`src/rtl/mul16_seq_sched.sv`:
```
// mul16_seq_sched
// Sequential 16x16 unsigned multiplier built around a single 8x8 array
// multiplier. Each operand pair takes four partial-product passes, and the
// product is offered on a valid/ready output handshake. Results can be issued
// back to back at one product every five cycles.
//
// Ports
//   clk        sole clock, rising edge
//   rst        asynchronous, active-high reset
//   in_valid   operand pair a/b is valid
//   in_ready   block accepts an operand pair this cycle
//   a, b       16-bit unsigned operands
//   abort      synchronous cancel of the operation in flight
//   out_valid  product p is valid
//   out_ready  consumer accepts p
//   p          32-bit unsigned product
//   busy       operation in flight (CALC or DONE)
//   op_count   number of products delivered, wrapping at 2^CNT_W
module mul16_seq_sched #(
   parameter int CNT_W = 16
) (
   input  logic             clk,
   input  logic             rst,
   input  logic             in_valid,
   output logic             in_ready,
   input  logic [15:0]      a,
   input  logic [15:0]      b,
   input  logic             abort,
   output logic             out_valid,
   input  logic             out_ready,
   output logic [31:0]      p,
   output logic             busy,
   output logic [CNT_W-1:0] op_count
);

   typedef enum logic [1:0] {
      IDLE = 2'd0,
      CALC = 2'd1,
      DONE = 2'd2
   } state_t;

   // The single shared 8x8 array multiplier.
   function automatic logic [15:0] mul8x8(input logic [7:0] x, input logic [7:0] y);
      logic [15:0] prod;
      prod = 16'd0;
      for (int i = 0; i < 8; i++) begin
         if (y[i]) begin
            prod = prod + ({8'd0, x} << i);
         end else begin
            prod = prod;
         end
      end
      return prod;
   endfunction

   state_t             state;
   state_t             next_state;
   logic [1:0]         phase;
   logic [15:0]        a_reg;
   logic [15:0]        b_reg;
   logic [31:0]        acc;
   logic [CNT_W-1:0]   count;
   logic               handshake;
   logic               deliver;
   logic               calc_step;
   logic [7:0]         mul_a;
   logic [7:0]         mul_b;
   logic [15:0]        pp;
   logic [31:0]        pp_shifted;

   // Input acceptance: abort always blocks acceptance; DONE accepts only when the result drains.
   always_comb begin
      in_ready = 1'b0;
      if (abort) begin
         in_ready = 1'b0;
      end else if (state == IDLE) begin
         in_ready = 1'b1;
      end else if (state == DONE) begin
         in_ready = out_ready;
      end else begin
         in_ready = 1'b0;
      end
   end

   assign handshake = in_valid & in_ready;
   // A result is delivered only when abort is low (abort wins over out_ready).
   assign deliver   = (state == DONE) & out_ready & ~abort;
   assign calc_step = (state == CALC) & ~abort;

   // Partial-product operand selection and accumulator alignment by phase.
   always_comb begin
      mul_a      = phase[0] ? a_reg[15:8] : a_reg[7:0];
      mul_b      = phase[1] ? b_reg[15:8] : b_reg[7:0];
      pp         = mul8x8(mul_a, mul_b);
      pp_shifted = 32'd0;
      case (phase)
         2'd0:    pp_shifted = {16'd0, pp};
         2'd1:    pp_shifted = {8'd0, pp, 8'd0};
         2'd2:    pp_shifted = {8'd0, pp, 8'd0};
         2'd3:    pp_shifted = {pp, 16'd0};
         default: pp_shifted = 32'd0;
      endcase
   end

   // Next-state logic.
   always_comb begin
      next_state = state;
      case (state)
         IDLE: begin
            if (handshake) begin
               next_state = CALC;
            end else begin
               next_state = IDLE;
            end
         end
         CALC: begin
            if (abort) begin
               next_state = IDLE;
            end else if (phase == 2'd3) begin
               next_state = DONE;
            end else begin
               next_state = CALC;
            end
         end
         DONE: begin
            if (abort) begin
               next_state = IDLE;
            end else if (out_ready) begin
               // Handshake in DONE restarts immediately, no IDLE bubble.
               next_state = handshake ? CALC : IDLE;
            end else begin
               next_state = DONE;
            end
         end
         default: next_state = IDLE;
      endcase
   end

   // State register.
   always_ff @(posedge clk or posedge rst) begin
      if (rst) begin
         state <= IDLE;
      end else begin
         state <= next_state;
      end
   end

   // Operand capture, phase counter and accumulator.
   always_ff @(posedge clk or posedge rst) begin
      if (rst) begin
         a_reg <= 16'd0;
         b_reg <= 16'd0;
         phase <= 2'd0;
         acc   <= 32'd0;
      end else if (handshake) begin
         a_reg <= a;
         b_reg <= b;
         phase <= 2'd0;
         acc   <= 32'd0;
      end else if (calc_step) begin
         phase <= phase + 2'd1;
         acc   <= acc + pp_shifted;
      end else begin
         phase <= phase;
         acc   <= acc;
      end
   end

   // Delivered-product counter, wrapping naturally at 2^CNT_W.
   always_ff @(posedge clk or posedge rst) begin
      if (rst) begin
         count <= '0;
      end else if (deliver) begin
         count <= count + {{(CNT_W-1){1'b0}}, 1'b1};
      end else begin
         count <= count;
      end
   end

   assign out_valid = (state == DONE);
   assign busy      = (state != IDLE);
   assign p         = acc;
   assign op_count  = count;

endmodule

```
`config.mk`:
```
export PLATFORM = ihp-sg13g2
export DESIGN_NAME = mul16_seq_sched
export DESIGN_NICKNAME = d
export VERILOG_FILES = /design/src/rtl/mul16_seq_sched.sv
export SDC_FILE = /design/constraint.sdc
export NUM_CORES = 1
export LEC_CHECK = 0
export BUFFER_PORTS_ARGS = -buffer_cell sg13g2_buf_4
export CAP_MARGIN = 25
export CORE_ASPECT_RATIO = 0.8
export CORE_UTILIZATION = 45
export CTS_BUF_LIST = sg13g2_buf_2
export CTS_CLUSTER_DIAMETER = 80
export DETAILED_ROUTE_END_ITERATION = 7
export PLACE_DENSITY = 0.7
export SYNTH_ARGS = -nofsm -noshare
export SYNTH_HDL_FRONTEND = slang
export SYNTH_SLANG_ARGS = --single-unit
```
`constraint.sdc`:
```
create_clock -name clk -period 7.7 [get_ports clk]
set_input_delay 0.77 -clock clk [delete_from_list [all_inputs] [get_ports clk]]
set_output_delay 0.77 -clock clk [all_outputs]
set_load 0.005 [all_outputs]
```
### After elaboration in Yosys (flattened, before gate mapping)

Cells that the tools add are included.

* equal/unequal tests: 5
* bitwise operators: 5
* add/subtract/negate cells: 10
* reductions and logical operators: 5
* muxes and demuxes: 24

Operators by type and width (count)
* $mux 16: 7
* $pmux 32 s3: 1
* $mux 32: 2
* $add 32x32->32: 1
* $mux 8: 3
* $add 16x1->16 const B: 1
* $add 16x10->16: 1
* $add 16x11->16: 1
* $add 16x12->16: 1
* $add 16x13->16: 1
* $add 16x14->16: 1
* $add 16x15->16: 1
* $add 16x9->16: 1
* $mux 2: 6
* $eq 2x2->1 const B: 3
* $pmux 2 s3: 1
* $and 1x1->1: 4
* $eq 2x1->1 const B: 2
* $logic_not 2->1: 2
* $mux 1: 4
* $reduce_bool 2->1: 2
* $add 2x1->2 const B: 1
* $reduce_or 2->1: 1
* $not 1->1: 1

* input bits: 37
* output and inout bits: 51
* flip-flop bits (word level): 84

### Logic depth before layout (Yosys ltp)

Gate-level depths: netlist of run 1.

* depth after elaboration: 20
* depth in mapped cells: 66

### Least setup slack after synthesis of run 1

OpenSTA, ideal clock, no wires.

* path kind: reg-to-reg
* start point: register phase[1]
* end point: register acc[29], in the netlist p[29]
* library setup time: 119 ps
* slack: 618 ps
* period minus slack after synthesis: 7082 ps
* stages on the path, launching flop included: 60
* data required time: 7581 ps
* arrival time: 6963 ps
* cell sequence: dfrbpq_1 buf_16 mux2_1 buf_8 and2_1 buf_2 xnor2_1 a221oi_1 buf_2 a21o_1 buf_4 a22oi_1 o21ai_1 buf_4 mux2_1 or4_1 buf_4 xnor2_1 [24 not listed] o21ai_1 nor4_2 a22oi_1 nand4_1 nand4_1 buf_4 a21oi_1 nand3_1 o21ai_1 nand4_1 buf_4 o21ai_1 buf_2 nand3_1 a21o_1 o21ai_1 mux2_1 or2_1

* longest elaborated chain between the ends: 20
* elaborated cells on any way between the ends: 25

Ends and longest elaborated chain
* start, declared: RTL line 58 `logic [1:0] phase;`
* start signal, assigned: RTL line 161 `phase <= phase + 2'd1;`
* start signal, assigned: RTL line 164 `phase <= phase;`
* $mux 8: RTL line 93 `mul_b = phase[1] ? b_reg[15:8] : b_reg[7:0];`
* $mux 8: RTL line 47 `if (y[i]) begin`
* $add 16x9->16: RTL line 48 `prod = prod + ({8'd0, x} << i);`
* $mux 16: RTL line 47
* $add 16x10->16: RTL line 48
* $mux 16: RTL line 47
* $add 16x11->16: RTL line 48
* $mux 16: RTL line 47
* [4 not listed]
* $add 16x14->16: RTL line 48
* $mux 16: RTL line 47
* $add 16x15->16: RTL line 48
* $mux 16: RTL line 47
* $pmux 32 s3 (*): RTL line 96 `case (phase)`
* $add 32x32->32 (*): RTL line 162 `acc <= acc + pp_shifted;`
* $mux 32 (*): RTL line 160 `end else if (calc_step) begin`
* $mux 32 (*): RTL line 155 `end else if (handshake) begin`
* end signal, assigned: RTL line 162
* end, declared: RTL line 61 `logic [31:0] acc;`

Mark *: on every way between the ends. The rest lies on a longest branch, timed or not. The select of a mux whose other input is x is not followed.
A chain may end at the register's enable or synchronous reset.

### Worst setup path after layout of run 1

* start point: register phase[0]
* end point: register acc[24], in the netlist p[24]

* longest elaborated chain between the ends: 20
* elaborated cells on any way between the ends: 25

Ends and longest elaborated chain
* $mux 8: RTL line 92 `mul_a = phase[0] ? a_reg[15:8] : a_reg[7:0];`
* $mux 8: RTL line 47
* $add 16x9->16: RTL line 48
* $mux 16: RTL line 47
* $add 16x10->16: RTL line 48
* $mux 16: RTL line 47
* $add 16x11->16: RTL line 48
* $mux 16: RTL line 47
* [4 not listed]
* $add 16x14->16: RTL line 48
* $mux 16: RTL line 47
* $add 16x15->16: RTL line 48
* $mux 16: RTL line 47
* $pmux 32 s3 (*): RTL line 96
* $add 32x32->32 (*): RTL line 162
* $mux 32 (*): RTL line 160
* $mux 32 (*): RTL line 155

Marks and branches as above.

==> metrics.yaml, run 1 <==
outcome: "finished with violations"
failed_checks: "fanout limit"
seqCellArea_sq_um: 4120
final_util_pct: 49.7
worst_path_largest_cell_delay_ns: 0.24
avgSynthCellArea_sq_um: 12.1
yosysWarningCount: 1
fin_cells: 1984
crit_fanout: 7
mostFrequentLayoutCells: "buf_1, o21ai_1, nor2_1"
drt_iter0_drc: 939
finalSetupTns_ns: 0
worst_pin_slew_ns: 0.652
nets: 2011
syn_to_final_growth_pct: 8.39
antenna_found_initial: 0
grt_usage_pct: 9.61
synth_cell_types: 43
fmax_mhz: 131
min_path_cells: 1
num_io_pins: 88
dr_wl_metal4_mm: 2.64
start_util_pct: 45.8
place.gp.congestion: 0.525
clkLatencyLatePin_ns: 0.36
required_ns: 7.94
cts_buffers: 17
antenna_cells: 0
holdWs_ns: 0.299
final_common_cell: "buf_1"
maxCapViolCount: 0
crit_slowest_cell: "dfrbpq_2"
placementRows: 51
clkTransAtPathRegs_ns: 0.08
io_buffers: 87
routed_via_density: 6.78
dr_total_vias: 13460
place_inst: 1812
fin_crit_ns: 7.63
grt_setup_unrepaired: "true"
die_area_sq_um: 64700
netlist_instances: 1782
drc: 0
cts_tree: "done"
cts_sinks: 84
fillCellCount: 2909
hold_path.class: "flip-flop to flip-flop"
drv_slew: 0
drt-metal2-wl_mm: 23.6
dieWidth_microns: 280
cts_max_level: 4
setup_viol: 0
drv_fanout: 1
critical_path_class: "flip-flop to flip-flop"
wl_per_cell_microns: 25.5
crit_top_cell: "buf_1"
grt_pass1_vias: 12512
ys_seq_area_share_pct: 19.0
end_kind: "flip-flop"
dr.pass1.iters: 5
synth-seq-cells: 84
clock_path_buffers: 2
core_area_sq_um: 47200
syn-cell-area_sq_um: 21600
dr_wl_metal3_mm: 24.1
skew_ns: 0.0196
cp_data_arrival_time_ns: 7.87
multi_input_area_sq_um: 14900
slew_headroom_pct: 74.0
finalHoldViolations: 0
ant_nets: 0
wl_mm: 50.5
grt_pass1_wl_mm: 77.2
dp_hpwl_mm: 40.0
die_h_microns: 231
synth_nets: 1819
taps: 0
start_kind: "flip-flop"
fin_crit_sh_pct: 99.1
root_buffer: "buf_2"
largest_reg_flops: 32
drive_gt1_share_pct: 13.1
grt_max_degree: 17
worst_r2r_path_depth: 59
grt_overflow: 0
==> kinds of logic (layout without fill, tap and decap cells) <==
| kind of cell | count (synthesis) | after routing | share of synthesized area (%) |
|---|---|---|---|
| AND/OR/NAND/NOR | 802 | 802 | 34.7 |
| AO/OA/AOI/OAI | 436 | 436 | 20.8 |
| buffers and inverters | 303 | 505 | 13.3 |
| flip-flops | 84 | 84 | 19.0 |
| multiplexers | 83 | 83 | 7.16 |
| XOR/XNOR | 74 | 74 | 4.97 |
==> worst max-delay path: cells and delay by family (launching register included) <==
kind,cells,cell delay (ns)
and+or+nand+nor,15,2.17
AOI/OAI and AO/OA,18,2.47
muxes,1,0.22
buffers and inverters,22,1.94
DFF,1,0.24
xor gates and xnor gates,3,0.49
==> synth_stat cells, drive strengths merged <==
cell / instances / share of area (%)
a221oi: 42 / 2.8
nand2b: 34 / 1.5
a22oi: 61 / 3.1
nor2b: 21 / 0.93
a21o: 49 / 2.9
o21ai: 170 / 7.1
nor3: 69 / 3.2
buf: 253 / 12
dfrbpq: 84 / 19
inv: 50 / 1.3
nand4: 45 / 2.3
mux4: 2 / 0.35
mux2: 81 / 6.8
xor2: 25 / 1.7
nor4: 48 / 3.1
nand2: 151 / 5.1
or3: 16 / 0.94
and3: 23 / 1.4
xnor2: 49 / 3.3
and4: 19 / 1.3
nand3: 86 / 3.6
or2: 25 / 1.1
or4: 17 / 1.1
a21oi: 114 / 4.9
and2: 62 / 2.6
nor2: 169 / 5.7
nand3b: 17 / 1.0
==> worst paths after layout <==
path | start | end | slack (ns)
setup / recovery | phase[0]$_DFFE_PP0P_ | p[24]$_DFFE_PP0P_ | 0.07
hold / removal | op_count[15]$_DFFE_PP0P_ | op_count[15]$_DFFE_PP0P_ | 0.30
setup reg to reg | phase[0]$_DFFE_PP0P_ | p[24]$_DFFE_PP0P_ | 0.07
hold reg to reg | op_count[15]$_DFFE_PP0P_ | op_count[15]$_DFFE_PP0P_ | 0.30
max in group asynchronous | rst | p[30]$_DFFE_PP0P_ | 6.10
min in group asynchronous | rst | op_count[0]$_DFFE_PP0P_ | 0.84
==> metal layers <==
metal / part of all wire (%) / GRT usage [%] / vias up
Metal5: 0.29 / 0.0858 / -
Metal4: 5.2 / 0.0651 / 10
Metal3: 48 / 17.3 / 531
Metal2: 47 / 21.2 / 6219
Metal1: - / - / 6700
==> through the flow <==
stage	area, sq um	setup WS [ns]
global route	23400	-0.396
floorplan	21600	0.618
global placement	21700	-0.102
finish	23400	0.0726
detailed placement	21700	-0.351
CTS	22200	0.000751
==> area by class of cell <==
cell class / instances / area share, %
Sequential cell: 84 / 17.6
Multi-Input combinational cell: 1395 / 63.5
Inverter: 50 / 1.18
Timing Repair Buffer: 426 / 16.8
Clock buffer: 17 / 0.658
Clock inverter: 12 / 0.279
==> repair_timing <==
item / CTS / global route
pin swaps: 24 / 101
setup buffers: 30 / 113
hold buffers: 0 / 0
resized for setup: 9 / 85
setup endpoints to repair: 5 / 11
Power of run 1 is not shown: default switching activity piles up to over one toggle a cycle in this logic, so the estimate is an artifact.
==> inputs of run 2 (changes only) <==
--- a/config.mk
+++ b/config.mk
@@ -7,12 +7,14 @@
 export LEC_CHECK = 0
 export BUFFER_PORTS_ARGS = -buffer_cell sg13g2_buf_4
 export CAP_MARGIN = 25
+export CELL_PAD_IN_SITES_DETAIL_PLACEMENT = 0
+export CELL_PAD_IN_SITES_GLOBAL_PLACEMENT = 2
 export CORE_ASPECT_RATIO = 0.8
-export CORE_UTILIZATION = 45
+export CORE_UTILIZATION = 40
 export CTS_BUF_LIST = sg13g2_buf_2
 export CTS_CLUSTER_DIAMETER = 80
 export DETAILED_ROUTE_END_ITERATION = 7
-export PLACE_DENSITY = 0.7
+export PLACE_DENSITY = 0.93
 export SYNTH_ARGS = -nofsm -noshare
 export SYNTH_HDL_FRONTEND = slang
 export SYNTH_SLANG_ARGS = --single-unit
==> run 2 against run 1 <==
  * The flow still finishes with violations (fanout limit)
  * Hold slack got worse by 0.0010 ns
  * Register-to-register slack improved by 0.25 ns
  * Global-route usage decreased by 0.36 points
  * Maximum frequency increased by 3.3%
  * Critical endpoint is now p[31]$_DFFE_PP0P_
  * Largest cell class unchanged
  * Highest routed layer unchanged
==> metrics.yaml, run 2 (synthesis gave the netlist of run 1 again) <==
start_kind: "flip-flop"
clkLatencyLatePin_ns: 0.35
io_buffers: 87
final_common_cell: "buf_1"
skew_ns: 0.0238
grtUsagemetal2_pct: 19.8
metal3_usage_pct: 17.0
finalWorstSetupSlack_ns: 0.319
dpl_cell_area_sq_um: 21600
fin_crit_sh_pct: 95.9
grt_usage_pct: 9.25
outcome: "finished with violations"
worst_path_largest_cell_delay_ns: 0.27
critical_path_class: "flip-flop to flip-flop"
worst_pin_slew_ns: 0.598
multi_input_area_sq_um: 14900
num_io_pins: 88
cts_sinks: 84
dr_total_vias: 13282
finalSetupTns_ns: 0
start_util_pct: 40.8
grt_pass1_wl_mm: 80.5
end_kind: "flip-flop"
grt_setup_unrepaired: "true"
fin_crit_ns: 7.38
r2r_start: "phase[0]$_DFFE_PP0P_"
hp-start: "op_count[15]$_DFFE_PP0P_"
grt_max_degree: 17
required_ns: 7.94
die_area_sq_um: 71700
dr.pass1.iters: 5
hold_path.class: "flip-flop to flip-flop"
maxCapViolCount: 0
slew_headroom_pct: 76.2
drt_iter0_drc: 866
cts_max_level: 4
setup_viol: 0
fillCellCount: 3369
nets: 2009
clock_path_buffers: 2
grt_overflow: 0
crit_top_cell: "buf_1"
place.gp.congestion: 0.540
metal4_usage_pct: 0.215
wl_per_cell_microns: 26.9
drv_fanout: 1
cp-startpoint: "phase[0]$_DFFE_PP0P_"
dp_slack_ns: -0.493
cp_data_arrival_time_ns: 7.62
failed_checks: "fanout limit"
holdWs_ns: 0.298
largest_reg_flops: 32
root_buffer: "buf_2"
cts_tree: "done"
crit_slowest_cell: "dfrbpq_2"
crit_fanout: 8
busiest_layer: "Metal2"
core_area_sq_um: 53000
drv_slew: 0
routed_via_density: 6.70
antenna_found_initial: 0
wl_mm: 53.3
mostFrequentLayoutCells: "buf_1, o21ai_1, nor2_1"
ant_nets: 0
dp_hpwl_mm: 42.0
antenna_cells: 0
grt_pass1_vias: 12704
finalHoldViolations: 0
fin_area_sq_um: 23400
fmax_mhz: 135
clkTransAtPathRegs_ns: 0.09
die_h_microns: 243
cts_buffers: 17
placementRows: 54
drive_gt1_share_pct: 14.3
drc: 0
seqCellArea_sq_um: 4120
taps: 0
dieWidth_microns: 295
syn_to_final_growth_pct: 8.35
## run 2: cell count changes in the layout (fill, tap and decap cells not counted), sizes merged
cell / delta
buf: -2
## run 2: path summary, 6_finish.rpt
check                                           end  slack (ns)  cells past startpoint
setup / recovery                  p[31]$_DFFE_PP0P_        0.32                     55
hold / removal             op_count[15]$_DFFE_PP0P_        0.30                      1
setup reg to reg                  p[31]$_DFFE_PP0P_        0.32                     55
hold reg to reg            op_count[15]$_DFFE_PP0P_        0.30                      1
max in group asynchronous         p[11]$_DFFE_PP0P_        5.99                      6
min in group asynchronous      phase[1]$_DFFE_PP0P_        0.69                      2
## run 2: cell type report
| class | count | area share (%) |
|---|---|---|
| Clock buffer | 17 | 0.658 |
| Multi-Input combinational cell | 1395 | 63.6 |
| Inverter | 50 | 1.18 |
| Sequential cell | 84 | 17.6 |
| Clock inverter | 12 | 0.279 |
| Timing Repair Buffer | 424 | 16.7 |
## run 2: per-layer routing
metal	wire (microns)	vias to the layer above
Metal1	-	6690
Metal2	24700	6140
Metal3	26100	443
Metal4	2220	9
Metal5	215	-
## run 2: stage by stage
stage / cells / utilization, %
3_5_place_dp: 1800 / 40.8
4_1_cts: 1854 / 41.7
5_1_grt: 1982 / 44.2
2_1_floorplan: 1782 / -
3_3_place_gp: 1800 / 40.8
6_report: 1982 / 44.2
## run 2: timing repair
action | in CTS | in global routing
hold buffers | 0 | 0
setup endpoints to repair | 6 | 12
endpoints found under the hold margin | 0 | 0
setup buffers | 25 | 128
pin swaps | 15 | 104
resized for setup | 5 | 100
## run 2: worst max-delay path, delay by kind of cell (launching register included)
family,cells,cell delay [ns]
AOI/OAI and AO/OA,17,2.15
buffers and inverters,14,1.54
DFF,1,0.27
muxes,2,0.39
and+or+nand+nor,22,2.93
Power of run 2 is left out for the same reason.
==> inputs of run 3 (changes only) <==
--- a/config.mk
+++ b/config.mk
@@ -14,7 +14,7 @@
 export CTS_BUF_LIST = sg13g2_buf_2
 export CTS_CLUSTER_DIAMETER = 80
 export DETAILED_ROUTE_END_ITERATION = 7
-export PLACE_DENSITY = 0.93
+export PLACE_DENSITY_LB_ADDON = 0.1
 export SYNTH_ARGS = -nofsm -noshare
 export SYNTH_HDL_FRONTEND = slang
 export SYNTH_SLANG_ARGS = --single-unit
==> run 3 against run 2 <==
  * Setup slack worse by 0.0093 ns
  * Non-clock buffer count up 11
  * Flip-flop and latch count is the same
  * Count of clock-buffer cells in the layout stayed put
  * Clock skew is 0.0055 ns higher
  * First-iteration DRC count decreased by 16%
  * Core utilization grew 0.13 points
  * Largest cell class unchanged
  * Register-to-register slack barely moved
  * Critical path depth decreased by 4
  * Final area rose by 0.30%
  * The run still ends with fanout limit unresolved
==> metrics.yaml, run 3 (synthesis gave the netlist of run 1 again) <==
outcome: "finished with violations"
failed_checks: "fanout limit"
drv_slew: 0
r2r_slack_ns: 0.31
num_io_pins: 88
drt_iter0_drc: 724
grt_max_degree: 17
start_kind: "flip-flop"
dr_total_vias: 13120
cts_max_level: 4
antenna_found_initial: 0
fin_crit_ns: 7.39
start_util_pct: 40.8
min_path_cells: 1
fmax_mhz: 135
cts_buffers: 17
worst_r2r_path_depth: 51
crit_fanout: 8
worst_pin_slew_ns: 0.572
drc: 0
grt_pass1_wl_mm: 84.3
taps: 0
dr.pass1.iters: 4
largest_reg_flops: 32
crit_slowest_cell: "nor4_1"
syn_to_final_growth_pct: 8.67
grt_setup_unrepaired: "true"
root_buffer: "buf_2"
highest_layer: "Metal5"
core_area_sq_um: 53000
slew_headroom_pct: 77.2
ant_nets: 0
mostFrequentLayoutCells: "buf_1, o21ai_1, nor2_1"
required_ns: 7.96
end_kind: "flip-flop"
drive_gt1_share_pct: 13.4
finalHoldViolations: 0
fin_crit_sh_pct: 96.0
dp_slack_ns: -0.352
placementRows: 54
grt_pass1_vias: 12724
dp_hpwl_mm: 45.4
skew_ns: 0.0293
critical_path_class: "flip-flop to flip-flop"
cp_data_arrival_time_ns: 7.65
drv_fanout: 1
nets: 2020
antenna_cells: 0
grt_overflow: 0
dr_wl_metal4_mm: 1.40
r2r_start: "phase[0]$_DFFE_PP0P_"
final_common_cell: "buf_1"
clkTransAtPathRegs_ns: 0.09
hp-start: "op_count[15]$_DFFE_PP0P_"
postCtsHoldBufs: 0
worst_path_largest_cell_delay_ns: 0.34
clock_path_buffers: 2
crit_top_cell: "o21ai_1"
grt_usage_pct: 9.90
place.gp.congestion: 0.544
finalWorstSetupSlack_ns: 0.310
dieWidth_microns: 295
wl_mm: 56.1
die_h_microns: 243
wl_per_cell_microns: 28.1
cts_tree: "done"
cts_sinks: 84
hold_end: "op_count[15]$_DFFE_PP0P_"
io_buffers: 87
routed_via_density: 6.58
r2r_end: "p[31]$_DFFE_PP0P_"
maxCapViolCount: 0
dr_wl_metal3_mm: 28.8
drt-metal2-wl_mm: 25.9
setup_viol: 0
hold_path.class: "flip-flop to flip-flop"
die_area_sq_um: 71700
clkLatencyLatePin_ns: 0.38
[run 3: cell count changes in the layout (fill, tap and decap cells not counted), sizes merged]
cell | before | now
buf | 441 | 452
[run 3: cell type report]
class / instances / area, sq um
clock inverter: 12 / 65.3
timing repair buffer: 435 / 3990
inverter: 50 / 276
sequential: 84 / 4120
multi-input combinational: 1395 / 14900
fill: 3455 / 29500
clock buffer: 17 / 154
[run 3: worst max-delay path by stage]
stage                         start           endpoint  slack [ns]
2_1_floorplan  phase[1]$_DFFE_PP0P_  p[29]$_DFFE_PP0P_        0.62
3_3_place_gp   phase[0]$_DFFE_PP0P_  p[30]$_DFFE_PP0P_       -0.10
3_5_place_dp   phase[0]$_DFFE_PP0P_  p[29]$_DFFE_PP0P_       -0.35
4_1_cts        phase[0]$_DFFE_PP0P_  p[29]$_DFFE_PP0P_       0.007
5_1_grt        phase[0]$_DFFE_PP0P_  p[31]$_DFFE_PP0P_       -0.29
6_report       phase[0]$_DFFE_PP0P_  p[31]$_DFFE_PP0P_        0.31
[run 3: through the flow]
stage	TNS [ns]	util, %	cell area, sq um	cells	hold slack [ns]
final	0	44.4	23500	1993	0.301
after global routing	-0.957	44.4	23500	1993	0.322
after floorplan	0	-	21600	1782	0.268
after detailed placement	-1.19	41.3	21900	1833	0.282
after CTS	0	42.2	22400	1885	0.308
after global placement	-0.264	41.3	21900	1833	0.275
[run 3: metal layers]
metal | vias to the layer above | GRT usage (%)
Metal1 | 6708 | -
Metal5 | - | 0
Metal2 | 6140 | 20.8
Metal4 | 5 | 0.0717
Metal3 | 267 | 18.8
[run 3: what timing repair did]
| action | 4_1_cts | 5_1_grt |
|---|---|---|
| endpoints found under the setup margin | 4 | 12 |
| setup buffers | 23 | 108 |
| cloned | 0 | 0 |
| hold endpoints to repair | 0 | 0 |
| pin swaps | 14 | 109 |
| gates resized for setup | 10 | 87 |
[run 3: worst max-delay path: cells and delay by family (launching register included)]
| family | cells | cell delay [ns] |
|---|---|---|
| AO/OA/AOI/OAI | 13 | 1.48 |
| XOR/XNOR | 3 | 0.38 |
| buffers and inverters | 10 | 1.13 |
| flip-flops | 1 | 0.26 |
| multiplexers | 2 | 0.43 |
| AND/OR/NAND/NOR | 23 | 3.62 |
Power of run 3 is left out for the same reason.
